## src/rtl/sumsq_pkg.sv

```systemverilog
// Shared widths and state encoding for the sum-of-squares engine.
package sumsq_pkg;

    typedef enum logic {
        IDLE,
        RUN
    } sumsq_st_e;

    function automatic int sum_w(input int in_w, input int n_ch);
        return 2 * in_w - 1 + $clog2(n_ch);
    endfunction

    function automatic int acc_w(input int in_w, input int n_ch, input int cnt_w);
        return sum_w(in_w, n_ch) + cnt_w;
    endfunction

    function automatic int max_i(input int a, input int b);
        return (a > b) ? a : b;
    endfunction

endpackage

```

## src/rtl/sumsq_adder_tree.sv

```systemverilog
// S1 registered per-channel squares and S2 registered balanced adder tree.
module sumsq_adder_tree
    import sumsq_pkg::*;
#(
    parameter int N_CH = 2,
    parameter int IN_W = 16
) (
    input  logic                             clk,
    input  logic                             rstn,
    input  logic                             en,
    input  logic                             in_valid,
    input  logic [N_CH*IN_W-1:0]             in_data,
    output logic                             out_valid,
    output logic [sum_w(IN_W, N_CH)-1:0]     out_sum
);

    localparam int SQ_W  = 2 * IN_W - 1;
    localparam int SUM_W = sum_w(IN_W, N_CH);
    localparam int NP    = 1 << $clog2(N_CH);

    logic signed [IN_W-1:0]  smp  [N_CH];
    logic        [SQ_W-1:0]  sq_d [N_CH];
    logic        [SQ_W-1:0]  sq_q [N_CH];
    logic        [SUM_W-1:0] node [2*NP];
    logic                    v1_q;

    // Low SQ_W bits of the product are exact: the square always fits in SQ_W bits.
    always_comb begin
        for (int unsigned k = 0; k < N_CH; k++) begin
            smp[k]  = in_data[k*IN_W +: IN_W];
            sq_d[k] = SQ_W'(smp[k] * smp[k]);
        end
    end

    // Heap-ordered tree: leaves at NP..2*NP-1, root at node[1], missing leaves zero.
    always_comb begin
        for (int unsigned i = 0; i < 2 * NP; i++) begin
            node[i] = '0;
        end
        for (int unsigned k = 0; k < N_CH; k++) begin
            node[NP+k] = SUM_W'(sq_q[k]);
        end
        for (int unsigned j = 1; j < NP; j++) begin
            node[NP-j] = node[2*(NP-j)] + node[2*(NP-j)+1];
        end
    end

    always_ff @(posedge clk) begin
        if (!rstn) begin
            v1_q      <= 1'b0;
            out_valid <= 1'b0;
        end else if (en) begin
            v1_q      <= in_valid;
            out_valid <= v1_q;
        end
    end

    always_ff @(posedge clk) begin
        if (en) begin
            for (int unsigned k = 0; k < N_CH; k++) begin
                sq_q[k] <= sq_d[k];
            end
            out_sum <= node[1];
        end
    end

endmodule

```

## src/rtl/sumsq_acc_pipe.sv

```systemverilog
// Multi-channel signed sum-of-squares engine with PASS / windowed ACC modes and output saturation.
module sumsq_acc_pipe
    import sumsq_pkg::*;
#(
    parameter int N_CH  = 2,
    parameter int IN_W  = 16,
    parameter int CNT_W = 8,
    parameter int OUT_W = 40
) (
    input  logic                 clk,
    input  logic                 rstn,
    input  logic                 in_valid,
    output logic                 in_ready,
    input  logic [N_CH*IN_W-1:0] in_data,
    input  logic                 mode_acc,
    input  logic [CNT_W-1:0]     win_len,
    output logic                 out_valid,
    input  logic                 out_ready,
    output logic [OUT_W-1:0]     out_data,
    output logic                 out_sat,
    output logic                 out_last
);

    localparam int SUM_W = sum_w(IN_W, N_CH);
    localparam int ACC_W = acc_w(IN_W, N_CH, CNT_W);
    localparam int EXT_W = max_i(ACC_W, OUT_W) + 1;

    logic              adv;
    logic              s2_valid;
    logic [SUM_W-1:0]  s2_sum;

    sumsq_st_e         st_q, st_d;
    logic [ACC_W-1:0]  acc_q, acc_d;
    logic [CNT_W-1:0]  cnt_q, cnt_d;
    logic [CNT_W-1:0]  len_q, len_d;
    logic [CNT_W-1:0]  win_eff;
    logic [ACC_W-1:0]  s_ext;
    logic [ACC_W-1:0]  res;
    logic [EXT_W-1:0]  res_ext;
    logic              emit;
    logic              sat;
    logic [OUT_W-1:0]  data_d;

    assign adv      = !out_valid || out_ready;
    assign in_ready = adv;

    sumsq_adder_tree #(
        .N_CH (N_CH),
        .IN_W (IN_W)
    ) u_tree (
        .clk       (clk),
        .rstn      (rstn),
        .en        (adv),
        .in_valid  (in_valid),
        .in_data   (in_data),
        .out_valid (s2_valid),
        .out_sum   (s2_sum)
    );

    always_comb begin
        st_d    = st_q;
        acc_d   = acc_q;
        cnt_d   = cnt_q;
        len_d   = len_q;
        emit    = 1'b0;
        res     = '0;
        win_eff = (win_len == '0) ? CNT_W'(1) : win_len;
        s_ext   = ACC_W'(s2_sum);
        if (s2_valid) begin
            unique case (st_q)
                IDLE: begin
                    if (!mode_acc || win_eff == CNT_W'(1)) begin
                        emit = 1'b1;
                        res  = s_ext;
                    end else begin
                        acc_d = s_ext;
                        cnt_d = CNT_W'(1);
                        len_d = win_eff;
                        st_d  = RUN;
                    end
                end
                RUN: begin
                    if (cnt_q + CNT_W'(1) == len_q) begin
                        emit  = 1'b1;
                        res   = acc_q + s_ext;
                        acc_d = '0;
                        cnt_d = '0;
                        st_d  = IDLE;
                    end else begin
                        acc_d = acc_q + s_ext;
                        cnt_d = cnt_q + CNT_W'(1);
                    end
                end
                default: st_d = IDLE;
            endcase
        end
    end

    // Anything at or above bit OUT_W means the result exceeds 2**OUT_W-1.
    always_comb begin
        res_ext = EXT_W'(res);
        sat     = |(res_ext >> OUT_W);
        data_d  = sat ? '1 : res_ext[OUT_W-1:0];
    end

    always_ff @(posedge clk) begin
        if (!rstn) begin
            st_q      <= IDLE;
            acc_q     <= '0;
            cnt_q     <= '0;
            len_q     <= '0;
            out_valid <= 1'b0;
            out_data  <= '0;
            out_sat   <= 1'b0;
            out_last  <= 1'b0;
        end else if (adv) begin
            st_q      <= st_d;
            acc_q     <= acc_d;
            cnt_q     <= cnt_d;
            len_q     <= len_d;
            out_valid <= emit;
            if (emit) begin
                out_data <= data_d;
                out_sat  <= sat;
                out_last <= 1'b1;
            end
        end
    end

endmodule

```

## config.mk

```make
export PLATFORM = asap7
export DESIGN_NAME = sumsq_acc_pipe
export DESIGN_NICKNAME = d
export VERILOG_FILES = /design/src/rtl/sumsq_pkg.sv /design/src/rtl/sumsq_adder_tree.sv /design/src/rtl/sumsq_acc_pipe.sv
export SDC_FILE = /design/constraint.sdc
export NUM_CORES = 2
export LEC_CHECK = 0
export BUFFER_PORTS_ARGS = -buffer_cell BUFx2_ASAP7_75t_R
export CAP_MARGIN = 20
export CORE_MARGIN = 1.2
export CORE_UTILIZATION = 55
export CORNER = TC
export DETAILED_ROUTE_END_ITERATION = 6
export PLACE_DENSITY = 0.74
export SYNTH_ARGS = -nofsm -noshare
export SYNTH_HDL_FRONTEND = slang
export SYNTH_SLANG_ARGS = --single-unit
```

## constraint.sdc

```tcl
# times in ps, capacitances in fF
create_clock -name clk -period 2900 [get_ports clk]
set_input_delay 290 -clock clk [delete_from_list [all_inputs] [get_ports clk]]
set_output_delay 290 -clock clk [all_outputs]
set_load 2 [all_outputs]
```

==> out/summary.txt <==
largest net degree at the start of global routing: 107
Reg area: 56.3 sq um
Antenna Violating Nets Remaining: 0
Setup crit start kind: input port
synthesized instance count: 3402
Final Max Tran Viols: 0
worst clock skew: 8.99 ps
kind of critical path: input port to register
Max Fclk: 798 MHz
post-layout min period: 1253 ps
synthesis-to-finish area growth: 3.15%
detailed-route wire length per cell: 2.02 um
post-CTS setup buffer count: 0
cell taking the most area after synthesis: FAx1
CTS Hold Bufs: 0
largest family of logic cells by synthesized area: adder cells
CP endpoint kind: register
Yosys warning total: 1
simple-gate share of the synthesized area: 19.0%
most used flip-flop cell after synthesis: DFFHQNx1
outcome: finished clean
vias in the first global route: 24700
Routed WL: 7320 um
Sink Count: 193
Max-Cap Viols: 0
# resized after CTS: 0
share of cells above drive strength 1: 42.4%
Core Region: 732 sq um
IO buf count: 87
Rows: 100
CTS tree: done
post-synthesis adder-cell area fraction: 22.6%
top post-synthesis cells by area: FAx1 17%, DFFHQNx1 14%, XNOR2x2 12%, XOR2x2 7.5%, AND2x2 7.0%
GR Util All Layers: 10.2%
vias: 26200
required time worst endpoint: 2962 ps
HPWL after detailed placement: 5820 um
Initial Util: 55.4%
area of the mapped netlist: 406 sq um
max_slew headroom: 28.8%
Worst Path Max Fanout: 26
Yosys top cell area share: 16.7%
Die H: 29.6 um
Synth Area per Inst: 0.119 sq um
worst skew pair latency: 82 ps
Seq/Total Area, Yosys: 13.9%
clock root buffer: BUFx8
die area: 873 sq um
Synth cell types: 46
period utilization: 43.2%
die width: 29.6 um
via-per-instance ratio: 7.24
worst min path class: register to register
CTS H-Tree Depth: 4
unrepaired setup endpoints after global routing: false
data arrival time of the critical path: 1315 ps
IO Count: 89
XOR/XNOR Fraction of Synth Area: 19.9%
R2R Setup Slk: 2244 ps
CTS buffer count: 17
initial drt markers: 697
# setup viols final: 0
first-pass GRT wire length: 12000 um
first-pass detailed-route iteration total: 4
final core occ: 57.2%
RePlAce Congestion: 0.585
Synth Register Bits: 193
Clock transition at path regs: 16 ps
Layout Nets: 3732
Multi-input gate area: 310 sq um
DR DRC count: 0
clock buffer depth: 2
n_diodes: 0
total negative slack: 0 ps
Async S/R FF share, synth: 0%
GRT Residual Overflow: 0
worst-margin pin slew: 228 ps
filler cell count: 3836
Final Hold Viols: 0
post-synthesis compound-gate area fraction: 14.9%
==> area by class of cell <==
class                   count  area share [%]
repair buffers             95            1.79
clock inverters            12           0.903
well taps                 251            1.75
clock buffers              20            1.44
flip-flops and latches    193            13.5
tie cells                   2          0.0209
inverters                 631            6.61
multi-input cells        2416            74.0
==> critical path, stage by stage <==
cell	delay (ps)
BUFx2	48
AND2x2	51
FAx1	58
INVx1	20
FAx1	119
INVx1	44
AND3x1	45
FAx1	71
XOR2x2	48
FAx1	126
OR2x2	56
OR5x1	52
AND5x1	31
AO211x2	28
OA221x2	39
AOI211x1	17
NOR2x1	18
OA21x2	29
OR3x1	28
OA211x2	37
XNOR2x2	29
AO21x1	18
==> cell usage after synthesis (10+ instances only) <==
cell,n
XNOR2x2,311
OR3x1,60
OAI21x1,47
NOR2x1,111
BUFx2,157
FAx1,331
AO22x1,17
INVx1,631
OA211x2,54
AO21x1,148
AOI21x1,24
OA222x2,10
OR2x2,89
AND4x1,16
XOR2x2,189
DFFHQNx1,193
AND3x1,60
AND2x2,324
AO32x1,31
OAI22x1,32
MAJx2,185
NAND2x1,186
AO221x1,17
OA21x2,114
==> through the flow <==
stage	area (sq um)	instances	hold slack, ps	setup slack, ps
2_1_floorplan	406	3403	53.6	1618
3_3_place_gp	408	3587	58.4	1576
3_5_place_dp	408	3587	58.8	1569
4_1_cts	418	3619	58.7	1655
5_1_grt	418	3620	61.4	1617
6_report	418	3620	58.9	1647
==> cells by family (layout without fill, tap and decap cells) <==
family,after synthesis,in the layout
AND/OR/NAND/NOR,869,869
buffers and inverters,792,758
AO/OA/AOI/OAI,529,529
adder cells (fa/ha/maj),516,516
XOR/XNOR,502,502
flip-flops,193,193
other,1,2
==> cells in the final DEF (no fill, tap or decap), drive strengths merged, types with 24 or more instances in the layout <==
cell	count
AND2	324
AND3	60
AO21	148
AO32	31
AOI21	24
BUF	115
DFFHQN	193
FA	331
INV	633
MAJ	185
NAND2	186
NOR2	111
OA21	114
OA211	54
OAI21	47
OAI22	32
OR2	92
OR3	60
XNOR2	312
XOR2	190
==> sequential cells by signal, indices dropped and copies added (netlist names) <==
| signal | flops |
|---|---|
| cnt_q | 8 |
| st_q | 1 |
| u_tree.v1_q | 1 |
| u_tree.sq_q | 60 |
| len_q | 8 |
| u_tree.out_sum | 32 |
| out_last | 1 |
| acc_q | 40 |
| out_data | 40 |
| out_valid | 1 |
| u_tree.out_valid | 1 |
==> worst paths after layout <==
check,from,endpoint,depth (start not counted)
setup / recovery,in_data[20],u_tree.sq_q[0][58],22
hold / removal,u_tree.sq_q[0][0],u_tree.sq_q[0][0],1
hold reg to reg,u_tree.sq_q[0][0],u_tree.sq_q[0][0],1
setup reg to reg,u_tree.sq_q[0][33],u_tree.out_sum[30],21
==> per-layer routing <==
layer  part of all wire (%)  wire length [um]  track usage, %  vias up
M3                       53              3870            22.3     1162
M6                        0                 0               0        0
M4                      7.4               543            1.37       83
M7                        0                 0               0        -
M5                      1.5               107            1.27        0
M2                       38              2800            24.4    15100
M1                        -                 -               -     9856
Power is not shown: default switching activity piles up to over one toggle a cycle in this logic, so the estimate is an artifact.
